$ cat config.mk
export PLATFORM = asap7
export DESIGN_NAME = reg_display_scanner
export DESIGN_NICKNAME = d
export VERILOG_FILES = /design/src/rtl/reg_display_scanner_pkg.sv /design/src/rtl/reg_display_scanner_seg7_decoder.sv /design/src/rtl/reg_display_scanner.sv
export SDC_FILE = /design/constraint.sdc
export NUM_CORES = 1
export LEC_CHECK = 0
export BUFFER_PORTS_ARGS = -buffer_cell BUFx2_ASAP7_75t_R
export CORE_MARGIN = 0.5
export CORE_UTILIZATION = 62
export CORNER = BC
export DETAILED_ROUTE_END_ITERATION = 7
export PLACE_DENSITY = 0.84
export SYNTH_ARGS = -nofsm -noshare
export SYNTH_HDL_FRONTEND = slang
export SYNTH_SLANG_ARGS = --single-unit
$ cat constraint.sdc
# times in ps, capacitances in fF
create_clock -name clk -period 360 [get_ports clk]
set_clock_uncertainty 20 [all_clocks]
set_input_delay 72 -clock clk [delete_from_list [all_inputs] [get_ports clk]]
set_output_delay 72 -clock clk [all_outputs]
set_load 0.5 [all_outputs]
$ cat src/rtl/reg_display_scanner_pkg.sv
// Shared constants for the LED bank display scanner: glyph table, blank
// patterns and the scan state encoding.
package reg_display_scanner_pkg;

  typedef enum logic {
    ST_BLANK = 1'b0,
    ST_DRIVE = 1'b1
  } scan_state_e;

  // Active-low segment patterns, bit order {g,f,e,d,c,b,a}
  localparam logic [6:0] GLYPH_0 = 7'b1000000;
  localparam logic [6:0] GLYPH_1 = 7'b1111001;
  localparam logic [6:0] GLYPH_2 = 7'b0100100;
  localparam logic [6:0] GLYPH_3 = 7'b0110000;
  localparam logic [6:0] GLYPH_4 = 7'b0011001;
  localparam logic [6:0] GLYPH_5 = 7'b0010010;
  localparam logic [6:0] GLYPH_6 = 7'b0000010;
  localparam logic [6:0] GLYPH_7 = 7'b1111000;

  localparam logic [6:0] SEG_BLANK = 7'h7F;
  localparam logic [3:0] AN_OFF    = 4'hF;

endpackage

$ cat src/rtl/reg_display_scanner_seg7_decoder.sv
// Combinational 3-bit value to active-low seven-segment glyph.
module seg7_decoder
  import reg_display_scanner_pkg::*;
(
  input  logic [2:0] val_i,
  output logic [6:0] seg_o
);

  always_comb begin
    seg_o = SEG_BLANK;
    unique case (val_i)
      3'd0: seg_o = GLYPH_0;
      3'd1: seg_o = GLYPH_1;
      3'd2: seg_o = GLYPH_2;
      3'd3: seg_o = GLYPH_3;
      3'd4: seg_o = GLYPH_4;
      3'd5: seg_o = GLYPH_5;
      3'd6: seg_o = GLYPH_6;
      3'd7: seg_o = GLYPH_7;
    endcase
  end

endmodule

$ cat src/rtl/reg_display_scanner.sv
// Shows the snapshotted LED bank registers and the load count on a
// 4-digit multiplexed seven-segment display, blanking at each slot start.
module reg_display_scanner
  import reg_display_scanner_pkg::*;
#(
  parameter int REFRESH_DIV  = 100000,
  parameter int BLANK_CYCLES = 1000
) (
  input  logic       clk,
  input  logic       rst,
  input  logic [2:0] bank0,
  input  logic [2:0] bank1,
  input  logic       active_bank,
  input  logic       load,
  output logic [3:0] an,
  output logic [6:0] seg,
  output logic       dp
);

  localparam int               CNT_W     = $clog2(REFRESH_DIV);
  localparam logic [CNT_W-1:0] CNT_LAST  = CNT_W'(REFRESH_DIV - 1);
  localparam logic [CNT_W-1:0] CNT_DRIVE = CNT_W'(BLANK_CYCLES);

  logic             load_q;
  logic [2:0]       shadow0_q, shadow1_q, load_cnt_q;
  logic             shadow_act_q;
  scan_state_e      state_q, state_d;
  logic [CNT_W-1:0] cnt_q, cnt_d;
  logic [1:0]       dig_q, dig_d;
  logic [3:0]       an_q, an_d;
  logic [6:0]       seg_q, seg_d;
  logic             dp_q, dp_d;
  logic [2:0]       dec_val;
  logic [6:0]       dec_seg;
  logic             load_rise;

  assign load_rise = load & ~load_q;

  always_ff @(posedge clk) begin
    if (rst) begin
      load_q       <= 1'b0;
      shadow0_q    <= 3'd0;
      shadow1_q    <= 3'd0;
      shadow_act_q <= 1'b0;
      load_cnt_q   <= 3'd0;
    end else begin
      load_q <= load;
      if (load_rise) begin
        shadow0_q    <= bank0;
        shadow1_q    <= bank1;
        shadow_act_q <= active_bank;
        load_cnt_q   <= load_cnt_q + 3'd1;
      end
    end
  end

  // state_q tracks the phase of the current cnt_q value, so DRIVE means cnt_q >= BLANK_CYCLES
  always_ff @(posedge clk) begin
    if (rst) begin
      state_q <= ST_BLANK;
      cnt_q   <= '0;
      dig_q   <= 2'd0;
      an_q    <= AN_OFF;
      seg_q   <= SEG_BLANK;
      dp_q    <= 1'b1;
    end else begin
      state_q <= state_d;
      cnt_q   <= cnt_d;
      dig_q   <= dig_d;
      an_q    <= an_d;
      seg_q   <= seg_d;
      dp_q    <= dp_d;
    end
  end

  always_comb begin
    state_d = state_q;
    cnt_d   = cnt_q + CNT_W'(1);
    dig_d   = dig_q;
    if (cnt_q == CNT_LAST) begin
      cnt_d   = '0;
      state_d = ST_BLANK;
      dig_d   = dig_q + 2'd1;
    end else if (cnt_d == CNT_DRIVE) begin
      state_d = ST_DRIVE;
    end
  end

  always_comb begin
    dec_val = 3'd0;
    case (dig_q)
      2'd0:    dec_val = shadow0_q;
      2'd1:    dec_val = shadow1_q;
      default: dec_val = load_cnt_q;
    endcase
  end

  seg7_decoder u_dec (
    .val_i (dec_val),
    .seg_o (dec_seg)
  );

  // Shadows are read here, so a snapshot reaches the pins one edge after capture
  always_comb begin
    an_d  = AN_OFF;
    seg_d = SEG_BLANK;
    dp_d  = 1'b1;
    if (state_q == ST_DRIVE) begin
      an_d  = ~(4'b0001 << dig_q);
      seg_d = (dig_q == 2'd3) ? SEG_BLANK : dec_seg;
      dp_d  = ~(~dig_q[1] & (dig_q[0] == shadow_act_q));
    end
  end

  assign an  = an_q;
  assign seg = seg_q;
  assign dp  = dp_q;

endmodule
==> results.md, run 1 <==
- In this run, CTS created clock tree buffers numbering 5.
- The number of endpoints with negative hold slack in the final report was 0.
- The placed cell area is 29.61 um2.
- The sequential-to-total area share from yosys stat is 45.72%.
- The kind of path behind the tightest hold check is in -> reg.
- The die covers 58.52 um2.
- The layout cell share with drive strength beyond 1 is about a third.
- The relative contribution of combinational cells to total power is 8.3%.
- The remaining antenna violation count is 0.
- The M3 usage in global routing is 16.20%.
- The number of H-tree levels is 2.
- The switching fraction of total power is 22.85%.
- In this run the tightest slew margin relative to its limit is 67.94%.
- The total routing resource utilization after global routing is approximately 8.6%.
- After global routing the overflow that remains totals 0.
- The first-pass GRT wire length is 644 um.
- The violation count after the first detailed-routing iteration is 32.
- After global routing, the most crowded layer is M2.
- The setup total negative slack is 0 ps.
- STA puts the critical path data arrival time at 279 ps.
- The floorplan step set the die height to 7.650 um.
- For the worst-skew pair, the clock arrives at the later sink with an insertion delay of roughly 40 ps.
- The number of setup buffers added after CTS is 0.
- The flow ran to the end, and the final reports show no timing, DRC or antenna violations.
- The number of gates given a new drive strength after cts is 0.
- The weighted congestion reported at the end of routability-driven placement is 0.5040.
- The maximum VDD drop is 1.982 mV.
- The final hold slack is 23.51 ps.
- The clock network power share is 32.0%.
- STA classifies the critical path endpoint as a flip-flop.
- The post-layout total power is ~0.31 mW.
- At the pin with the least slew margin, the transition time is 102.6 ps.
- The number of vias in the routed layout is 1675.
- The post-detailed-route wirelength per cell is 1.358 um.
- The count of hold buffers inserted by post-cts repair is 0.
- The tool flagged a number of max-cap violations equal to 0.
- The count of warnings emitted by yosys is 1.
- In this run the power density over the cells is 10340 nW/um2.
- The root buffer selected by CTS is BUFx2_ASAP7_75t_R.
- The netlist uses 29 different library cells.
- The initial utilization of the core area, before any placement, comes to approximately 64%.
- The leakage power summed over all cells is 19.23 nW.
- The clock tree from TritonCTS is done.
- The synthesized area divided by synthesized cell count is 0.1351 um2.
- The final critical-path share of the clock period is between 70% and 80%.
- Cells fill 71.11% of the core in the end.
- Buffers placed on the I/O ports in this run total 21.
- For this run, design rule violations remaining after detail routing come to 0.
- The final count of pins violating max slew is 0.
- Derived from the worst setup path, the maximum achievable clock frequency is 3755 MHz.
- The first detailed-routing pass ran for 2 iterations.
- The routed via count divided by cell count is 6.181.
- The worst path needs 266.3 ps of the cycle, external delays included.
- The number of nets in the synthesized netlist is 213.
- Clock-pin slew was measured on the worst setup and hold paths at approximately 27 ps.
- Setup repair after global routing left no endpoint under its margin.
- Once layout is done, the placed cells without fillers occupy 30.36 um2.
- The die is roughly 7.7 um wide.
- The via count of the first global-routing pass is 1556.
- Summed over all nets, the half-perimeter wirelength after detailed placement is 279.3 um.
- The total internal power is between 0.2 and 0.25 mW.
- The highest fanout seen on the critical path is 7.
- The count of final setup violators is 0.
- The total of flip-flops plus latches after synthesis is 43.
- The detailed-route wire length is 368 um.
- The sequential share of power is around three fifths.
- Entering global routing, the biggest net connects 18 pins.
- The final antenna diode count is 0.
- The kind of critical path is reg -> reg.
- The M4 usage in global routing is 3.600%.
- The clock net sink count is 43.
- In the global route stage, M2 resource usage came out at 19.68%.
- The data required time at the worst endpoint is 373 ps.
- The number of placement rows is 24.
- The cell count after synthesis came out at 203.
- After synthesis the cells add up to roughly 27 um2.
- The worst setup path is launched from a flip-flop.
- The net switching power is 0.07174 mW.
- The number of ports placed on the die boundary is 22.
- The area growth from synthesis to layout is 10.69%.
- The region available for standard cell placement spans 42.69 um2.
- The clock passes through at most 2 buffers.
- The final layout net count is between 200 and 250.
## path summary, 6_finish.rpt
check	to	cells past startpoint	start	slack (ps)
worst max-delay path	state_q	6	cnt_q[0]	94
worst min-delay path	load_q	2	load	24
worst max register to register	state_q	6	cnt_q[0]	94
worst min register to register	cnt_q[2]	2	cnt_q[2]	29
## synth_stat cells
cell | number | share of area [%]
DFFHQNx1_ASAP7_75t_R | 43 | 46
INVx1_ASAP7_75t_R | 28 | 4.5
NAND2x1_ASAP7_75t_R | 22 | 7.0
AND3x1_ASAP7_75t_R | 16 | 5.1
AO21x1_ASAP7_75t_R | 11 | 3.5
AND2x2_ASAP7_75t_R | 10 | 3.2
OA211x2_ASAP7_75t_R | 10 | 4.3
BUFx2_ASAP7_75t_R | 7 | 1.9
OR4x1_ASAP7_75t_R | 7 | 2.6
OAI21x1_ASAP7_75t_R | 6 | 2.6
OR2x2_ASAP7_75t_R | 6 | 1.9
XNOR2x2_ASAP7_75t_R | 5 | 2.9
XOR2x2_ASAP7_75t_R | 5 | 2.9
AND4x1_ASAP7_75t_R | 3 | 1.1
OR2x4_ASAP7_75t_R | 3 | 1.3
OR3x1_ASAP7_75t_R | 3 | 0.96
OR5x1_ASAP7_75t_R | 3 | 1.3
NOR2x1_ASAP7_75t_R | 2 | 0.64
NOR3x1_ASAP7_75t_R | 2 | 1.2
OA21x2_ASAP7_75t_R | 2 | 0.74
AND5x1_ASAP7_75t_R | 1 | 0.43
AND5x2_ASAP7_75t_R | 1 | 1.1
AOI21x1_ASAP7_75t_R | 1 | 0.43
BUFx3_ASAP7_75t_R | 1 | 0.32
BUFx6f_ASAP7_75t_R | 1 | 0.53
NOR2x2_ASAP7_75t_R | 1 | 0.53
OAI22x1_ASAP7_75t_R | 1 | 0.53
OR3x4_ASAP7_75t_R | 1 | 0.48
OR5x2_ASAP7_75t_R | 1 | 0.48
## layout by cell type (no fill, tap or decap), types with 2 or more instances in the layout
cell type	n
AND2x2_ASAP7_75t_R	10
OR3x1_ASAP7_75t_R	3
OR2x4_ASAP7_75t_R	3
OR2x2_ASAP7_75t_R	6
XNOR2x2_ASAP7_75t_R	5
OA211x2_ASAP7_75t_R	10
DFFHQNx1_ASAP7_75t_R	43
OAI21x1_ASAP7_75t_R	6
OR5x1_ASAP7_75t_R	3
XOR2x2_ASAP7_75t_R	5
AO21x1_ASAP7_75t_R	11
NAND2x1_ASAP7_75t_R	22
NOR3x1_ASAP7_75t_R	2
BUFx2_ASAP7_75t_R	28
NOR2x1_ASAP7_75t_R	2
OR4x1_ASAP7_75t_R	7
OA21x2_ASAP7_75t_R	2
AND4x1_ASAP7_75t_R	3
INVx1_ASAP7_75t_R	28
AND3x1_ASAP7_75t_R	16
## state kept, by name (all words and copies together), names as in the netlist
name	flops
cnt_q	17
seg	7
an	4
load_cnt_q	3
shadow0_q	3
shadow1_q	3
dig_q	2
dp	1
load_q	1
shadow_act_q	1
state_q	1
## cell type report
cell class | count | area (um2)
Fill cell | 204 | 12.33
Clock buffer | 8 | 0.7436
Inverter | 28 | 1.225
Timing Repair Buffer | 21 | 1.531
Multi-Input combinational cell | 123 | 12.92
Tap cell | 48 | 1.400
Sequential cell | 43 | 12.54
## metrics by stage
stage               setup slack [ps]  cells
CTS                            95.03    271
global placement               97.48    263
floorplan                      107.1    203
detailed placement             93.47    263
finish                         93.67    271
global route                   89.75    271
## power groups by stage
| stage | Sequential, mW | Combinational (mW) | Clock [mW] |
|---|---|---|---|
| 2_1_floorplan | 0.194 | 0.0236 | 0 |
| 6_report | 0.187 | 0.0260 | 0.100 |
| 3_5_place_dp | 0.195 | 0.0259 | 0 |
| 4_1_cts | 0.187 | 0.0260 | 0.101 |
| 5_1_grt | 0.188 | 0.0272 | 0.106 |
| 3_3_place_gp | 0.195 | 0.0254 | 0 |
## worst max-delay path, stage by stage (launching register included)
cell                  delay, ps
DFFHQNx1_ASAP7_75t_R         52
OR5x2_ASAP7_75t_R            48
OR4x1_ASAP7_75t_R            47
OR2x4_ASAP7_75t_R            33
XNOR2x2_ASAP7_75t_R          23
AND4x1_ASAP7_75t_R           21
OA21x2_ASAP7_75t_R           15
## metal layers
layer,up-vias,wire (um)
M1,711,-
M2,868,150
M3,84,180
M4,12,30
M5,0,7
M6,0,0
M7,-,0
## kinds of logic (layout without fill, tap and decap cells)
kind of cell	Yosys count	in the layout	synth area share [%]
DFF	43	43	45.72
and+or+nand+nor	82	82	29.24
xor gates and xnor gates	10	10	5.848
AOI/OAI and AO/OA	31	31	12.01
buffers and inverters	37	57	7.177
Note: power is estimated with default switching activity, not from simulation.
==> inputs of run 2 (changes only) <==
--- a/config.mk
+++ b/config.mk
@@ -7,10 +7,10 @@
 export LEC_CHECK = 0
 export BUFFER_PORTS_ARGS = -buffer_cell BUFx2_ASAP7_75t_R
 export CORE_MARGIN = 0.5
-export CORE_UTILIZATION = 62
+export CORE_UTILIZATION = 58
 export CORNER = BC
 export DETAILED_ROUTE_END_ITERATION = 7
-export PLACE_DENSITY = 0.84
+export PLACE_DENSITY = 0.79
 export SYNTH_ARGS = -nofsm -noshare
 export SYNTH_HDL_FRONTEND = slang
 export SYNTH_SLANG_ARGS = --single-unit
==> constraint.sdc (replaced) <==
# times in ps, capacitances in fF
create_clock -name clk -period 270 [get_ports clk]
set_clock_uncertainty 20 [all_clocks]
set_input_delay 54 -clock clk [delete_from_list [all_inputs] [get_ports clk]]
set_output_delay 54 -clock clk [all_outputs]
set_load 0.5 [all_outputs]
==> results.md, run 2 (synthesized netlist as in run 1, its figures left out) <==
- The overall overflow remaining after global route is 0 (unchanged).
- The leading cell type in the layout, fill and taps excluded is DFFHQNx1_ASAP7_75t_R.
- The number of flip-flops in the largest register was 17 (unchanged).
- The final layout net count is 242 (+4.3%).
- The final count of pins violating max slew is 0 (unchanged).
- The highest fanout seen on the critical path was 7 (unchanged).
- The number of vias in the routed layout is 1693 (+1.1%).
- The setup total negative slack was 0 ps (unchanged).
- The critical path goes through OR5x2, OR5x1, XOR2x2, AND4x1, AND4x1, OA21x2.
- The run finished with clean final reports.
- The number of standard cells in the layout, taps in and fillers out is 283 (+4.4%).
- The endpoint identified for the worst register-to-register timing path is state_q.
- The most frequent cell on the critical path is AND4x1_ASAP7_75t_R.
- The weighted congestion reported at the end of routability-driven placement came to 0.5062 (+0.44%).
- The routed via count divided by cell count came to 5.982 (-3.2%).
- The count of buffers added by post-CTS timing repair for setup is 0 (unchanged).
- The transition time at the pin with the least slew margin came to 72.89 ps (-29.72 ps).
- The first-pass GRT wire length is 684 um (+6.2%).
- The area growth from synthesis to layout is 16.32%.
- The area of the die came to 62.03 um2 (+6.0%).
- The cell count of the worst reg-to-reg path is 6 (unchanged).
- The area inside the core boundary is 45.93 um2 (+7.6%).
- The count of hold buffers inserted by post-cts repair is 0 (unchanged).
- The kind of path behind the tightest hold check is in -> reg.
- The sum of net half-perimeters after detailed placement is 300.3 um (+7.5%).
- The clock net sink count was 43 (unchanged).
- The TritonCTS buffer count was 5 (unchanged).
- The DRC violation count after routing is 0 (unchanged).
- The cell at the slowest stage of the critical path is OR5x2_ASAP7_75t_R.
- The kind of critical path is reg -> reg.
- The total power per unit cell area is 15790 nW/um2 (+53%).
- The CTS clock-pin slew for the worst setup and hold paths is 31 ps (+4 ps).
- The count of cell instances traversed by the critical path came to 6 (unchanged).
- Leaving out fill and tap cells, the most frequent cells in the layout are DFFHQNx1_ASAP7_75t_R (43), INVx1_ASAP7_75t_R (28), BUFx2_ASAP7_75t_R (26).
- The worst setup path is launched from a flip-flop.
- The pin count of the biggest net entering global routing was 17 (-1).
- The maximum achievable frequency came to 3910 MHz (+4.1%).
- The cell family with the largest share of critical-path delay is simple AND/OR/NAND/NOR gates.
- The violation count after the first detailed-routing iteration is 27 (-16%).
- The final critical-path share of the clock period is 94.71% (+21 points).
- The number of endpoints with negative hold slack in the final report was 0 (unchanged).
- Setup repair after global routing left no endpoint under its margin.
- The buffer levels on the longest clock path came to 2 (unchanged).
- Tracing the worst setup path back leads to its startpoint at cnt_q[2].
- The number of H-tree levels came to 2 (unchanged).
- STA classifies the critical path endpoint as a flip-flop.
- The data required time at the worst endpoint is 283 ps (-89 ps).
- The number of placement rows is 25 (+4.2%).
- The placed cell area is 30.55 um2 (+3.2%).
- The cell count after placement is 275 (+4.6%).
- The via count of the first global-routing pass was 1685 (+8.3%).
- In this run the worst setup path terminates at state_q.
- The remaining antenna violation count came to 0 (unchanged).
- The count of final setup violators came to 0 (unchanged).
- The number of gates given a new drive strength after cts is 0 (unchanged).
- The top register by number of flip-flops is cnt_q.
- The number of ports placed on the die boundary came to 22 (unchanged).
- The final non-filler cell area was 31.90 um2 (+5.1%).
- In this run the clock root is driven by a BUFx2_ASAP7_75t_R.
- The die span in y came to 7.876 um (+3.0%).
- The delay of the slowest cell on the worst path is 49 ps (-2 ps).
- The max-slew headroom at the worst pin is 77.22% (+9.3 points).
- The detailed-route wire length was 392 um (+6.5%).
- The number of I/O port buffers is 21 (unchanged).
- The die width is 7.876 um (+3.0%).
- The post-detailed-route wirelength per cell is 1.385 um (+2.0%).
- The layout cell share with drive strength beyond 1 came to 36.05% (+2.9 points).
- The fill cell instance count of the final layout is 217 (+6.4%).
- The origin of the critical flop-to-flop path is cnt_q[2].
- The number of maximum-capacitance constraint violations was 0 (unchanged).
- The combined buffer and inverter count along the critical path came to 0 (unchanged).
- The starting density of the core is 59.71% (-4.5 points).
- The clock tree from TritonCTS is done.
- The setup slack of the most critical reg-to-reg path is 14 ps (-79 ps).
- The shortest clock period the worst path allows after layout is 255.7 ps (-10.61 ps).
- The signal arrival time at the worst endpoint is 269 ps (-10 ps).
- The number of detailed-routing iterations run before antenna repair is 3 (+1).
- The final antenna diode count is 0 (unchanged).
- The leakage power summed over all cells is 21.29 nW (+11%).
- The total routing resource utilization after global routing was 8.865% (+0.27 points).
- The clock latency at the later pin of the worst-skew pair is 42 ps (+2 ps).
- The maximum VDD drop was 4.120 mV (+110%).
run 2: layout make-up:
type,count,area (um2),area share [%]
flip-flops and latches,43,12.54,39.31
clock buffers,7,1.239,3.885
clock inverters,1,0.1166,0.3656
inverters,28,1.225,3.839
multi-input cells,123,12.92,40.49
repair buffers,31,2.406,7.541
well taps,50,1.458,4.570
run 2: layer usage:
layer / track usage, % / part of all wire [%] / vias up / routed length, um
M7: 0 / 0 / - / 0
M5: 2.208 / 2.3 / 0 / 9
M6: 0 / 0 / 0 / 0
M1: - / - / 731 / -
M4: 2.803 / 6.6 / 12 / 26
M3: 19.99 / 53 / 60 / 206
M2: 17.58 / 38 / 890 / 150
run 2: stage by stage:
stage	total power [mW]	setup slack, ps	hold slack (ps)	utilization (%)
2_1_floorplan	0.2906	17.12	25.93	-
4_1_cts	0.5060	15.21	4.353	69.46
6_report	0.5038	14.28	5.557	69.46
5_1_grt	0.5152	8.863	3.232	69.46
3_5_place_dp	0.2963	12.76	28.16	66.51
3_3_place_gp	0.2954	16.28	26.74	66.51
run 2: worst min-delay path by stage:
| stage | from | to | slack, ps | depth (start not counted) |
|---|---|---|---|---|
| final | load | load_q | 6 | 2 |
| after global routing | load | load_q | 3 | 2 |
| after CTS | load | load_q | 4 | 2 |
| after detailed placement | cnt_q[4] | cnt_q[4] | 28 | 2 |
| after global placement | cnt_q[2] | cnt_q[2] | 27 | 2 |
| after floorplan | load_cnt_q[1] | load_cnt_q[1] | 26 | 2 |
run 2: power by group:
group	switching (mW)	total [mW]	internal (mW)	leakage [nW]
clock	0.0887	0.217	0.128	1.23
sequential	0.00443	0.249	0.245	6.54
combinational	0.0176	0.0377	0.0201	13.5
total	0.111	0.504	0.393	21.3
==> inputs of run 3 (changes only) <==
--- a/config.mk
+++ b/config.mk
@@ -7,10 +7,11 @@
 export LEC_CHECK = 0
 export BUFFER_PORTS_ARGS = -buffer_cell BUFx2_ASAP7_75t_R
 export CORE_MARGIN = 0.5
-export CORE_UTILIZATION = 58
+export CORE_UTILIZATION = 29
 export CORNER = BC
 export DETAILED_ROUTE_END_ITERATION = 7
-export PLACE_DENSITY = 0.79
+export PLACE_DENSITY = 0.46
+export SKIP_LAST_GASP = 1
 export SYNTH_ARGS = -nofsm -noshare
 export SYNTH_HDL_FRONTEND = slang
 export SYNTH_SLANG_ARGS = --single-unit
==> constraint.sdc (replaced) <==
# times in ps, capacitances in fF
create_clock -name clk -period 270 [get_ports clk]
set_clock_uncertainty 20 [all_clocks]
set_input_delay 54 -clock clk [delete_from_list [all_inputs] [get_ports clk]]
set_output_delay 54 -clock clk [all_outputs]
set_load 2 [all_outputs]
==> results.md, run 3 (synthesized netlist as in run 1, its figures left out) <==
- The sequential cell area is 12.54 um2 (unchanged).
- The critical path goes through OR5x2, OR5x1, XOR2x2, AND4x1, AND4x1, OA21x2.
- The count of hold buffers inserted by post-cts repair was 0 (unchanged).
- The routed via count divided by cell count is 5.420 (-9.4%).
- The clock latency at the later pin of the worst-skew pair is 42 ps (about the same).
- The cell at the slowest stage of the critical path is OR5x2_ASAP7_75t_R.
- The launching element of the worst setup path is cnt_q[4].
- The top cell types in the final layout, fill and taps aside, are DFFHQNx1_ASAP7_75t_R (43), INVx1_ASAP7_75t_R (28), BUFx2_ASAP7_75t_R (26).
- The placed cell area came to 31.30 um2 (+2.5%).
- The number of ports placed on the die boundary came to 22 (unchanged).
- The die width came to 10.72 um (+36%).
- The detailed-route wire length is 406 um (+3.6%).
- The flow ran to the end, and the final reports show no timing, DRC or antenna violations.
- The remaining antenna violation count is 0 (unchanged).
- The maximum VDD drop is 2.534 mV (-38%).
- The number of flip-flops in the largest register was 17 (unchanged).
- The final critical-path share of the clock period is 95.38% (+0.67 points).
- The number of placement rows was 35 (+40%).
- The violation count after the first detailed-routing iteration was 31 (+15%).
- The worst setup path is launched from a flip-flop.
- The CTS clock-pin slew for the worst setup and hold paths was 34 ps (+3 ps).
- The register with the most flip-flops in the final layout is cnt_q.
- The final count of pins violating max slew is 0 (unchanged).
- The total power per unit cell area was 12870 nW/um2 (-18%).
- The count of buffers added by post-CTS timing repair for setup is 0 (unchanged).
- The via count of the first global-routing pass is 1546 (-8.2%).
- The die span in y is 10.72 um (+36%).
- The number of endpoints with negative hold slack in the final report was 0 (unchanged).
- The TritonCTS buffer count is 5 (unchanged).
- The origin of the critical flop-to-flop path is cnt_q[4].
- The multi-input gate area in the final layout came to 12.92 um2 (unchanged).
- The post-detailed-route wirelength per cell is 1.331 um (-3.9%).
- The area inside the core boundary is 91.34 um2 (+99%).
- The number of I/O port buffers is 21 (unchanged).
- The leakage power summed over all cells was 20.66 nW (-3.0%).
- The maximum achievable frequency came to 3883 MHz (-0.70%).
- The final non-filler cell area is 32.16 um2 (+0.82%).
- The layout cell share with drive strength beyond 1 is 36.60% (+0.54 points).
- The shortest clock period the worst path allows after layout was 257.5 ps (+1.815 ps).
- The fill cell instance count of the final layout is 460 (+110%).
- The number of gates given a new drive strength after cts was 0 (unchanged).
- The final layout net count is 244 (+0.83%).
- The count of final setup violators came to 0 (unchanged).
- The weighted congestion reported at the end of routability-driven placement is 0.4931 (-2.6%).
- The DRC violation count after routing is 0 (unchanged).
- The number of detailed-routing iterations run before antenna repair is 2 (-1).
- The number of H-tree levels is 2 (unchanged).
- The total routing resource utilization after global routing was 4.591% (-4.3 points).
- The delay of the slowest cell on the worst path was 50 ps (about the same).
- The clock net sink count is 43 (unchanged).
- The highest fanout seen on the critical path is 7 (unchanged).
- The buffer levels on the longest clock path was 2 (unchanged).
- The number of maximum-capacitance constraint violations came to 0 (unchanged).
- The setup total negative slack is 0 ps (unchanged).
- The data required time at the worst endpoint is 283 ps (about the same).
- The most numerous cell type found on the critical path is AND4x1_ASAP7_75t_R.
- The nature of the critical path endpoint is a flip-flop.
- The hold path startpoint is load.
- The pin count of the biggest net entering global routing is 17 (unchanged).
- TritonCTS built the clock tree.
- The sum of net half-perimeters after detailed placement is 296.2 um (-1.4%).
- The final antenna diode count is 0 (unchanged).
- The worst setup path is of the reg -> reg kind.
- The transition time at the pin with the least slew margin was 75.08 ps (+2.189 ps).
- The overall overflow remaining after global route is 0 (unchanged).
- The area of the die was 115.0 um2 (+85%).
- The first-pass GRT wire length came to 670 um (-2.0%).
- The starting density of the core is 30.02% (-30 points).
- The minimum setup slack after placement is 14.95 ps (+2.197 ps).
- The number of vias in the routed layout is 1653 (-2.4%).
- Setup repair after global routing left no endpoint under its margin.
- The root buffer selected by CTS is BUFx2_ASAP7_75t_R.
- The max-slew headroom at the worst pin came to 76.54% (-0.68 points).
- The final setup slack of the worst path is 12.46 ps (-1.815 ps).
- Compared with the post-synthesis result, the final layout area differs by 17.28%.
- The library cell used most frequently in the layout, excluding fill and tap cells, is DFFHQNx1_ASAP7_75t_R.
- In this run the worst hold path is classified as in -> reg.
- The signal arrival time at the worst endpoint is 271 ps (+2 ps).
==> run 3: cell count changes in the layout (fill, tap and decap cells not counted) <==
cell	change
BUFx24_ASAP7_75t_R	-2
BUFx3_ASAP7_75t_R	+2
CKINVDCx6p67_ASAP7_75t_R	+1
INVx3_ASAP7_75t_R	+2
INVx6_ASAP7_75t_R	-1
==> run 3: path summary, 6_finish.rpt <==
kind	depth (start not counted)	to	slack [ps]
hold / removal	2	load_q	2
setup reg to reg	6	state_q	12
hold reg to reg	2	cnt_q[2]	29
setup / recovery	6	state_q	12
==> run 3: worst max-delay path: cells and delay by family, from the launching register on <==
kind	cells	cell delay [ps]
flops	1	47
compound gates	1	15
xor+xnor	1	29
simple gates	4	136
==> run 3: metrics by stage <==
stage	hold WS, ps	std cells	util [%]	power (mW)
floorplan	25.93	203	-	0.2906
global placement	27.13	297	34.27	0.2974
detailed placement	27.31	297	34.27	0.2975
CTS	0.9646	305	35.21	0.4183
global route	0.06290	305	35.21	0.4268
finish	1.985	305	35.21	0.4140
==> run 3: layer usage <==
layer | GRT usage, % | share of wire, % | wire length [um] | vias up
M2 | 11.73 | 49 | 198 | 859
M6 | 0 | 0 | 0 | 0
M5 | 1.647 | 2.5 | 10 | 0
M3 | 7.864 | 43 | 175 | 48
M1 | - | - | - | 735
M7 | 0 | 0 | 0 | -
M4 | 1.444 | 5.4 | 22 | 11
==> run 3: report_power, final <==
part / switching (mW) / leakage (nW) / total (mW) / internal, mW
clock network: 0.0913 / 0.431 / 0.126 / 0.0348
registers: 0.00430 / 6.54 / 0.249 / 0.245
logic: 0.0175 / 13.7 / 0.0384 / 0.0210
==> run 3: area by class of cell <==
type                    count  share of cell area, %
clock buffers               5                  1.133
clock inverters             3                  1.541
inverters                  28                  3.808
multi-input cells         123                  40.16
flip-flops and latches     43                  38.98
well taps                  70                  6.346
repair buffers             33                  8.024
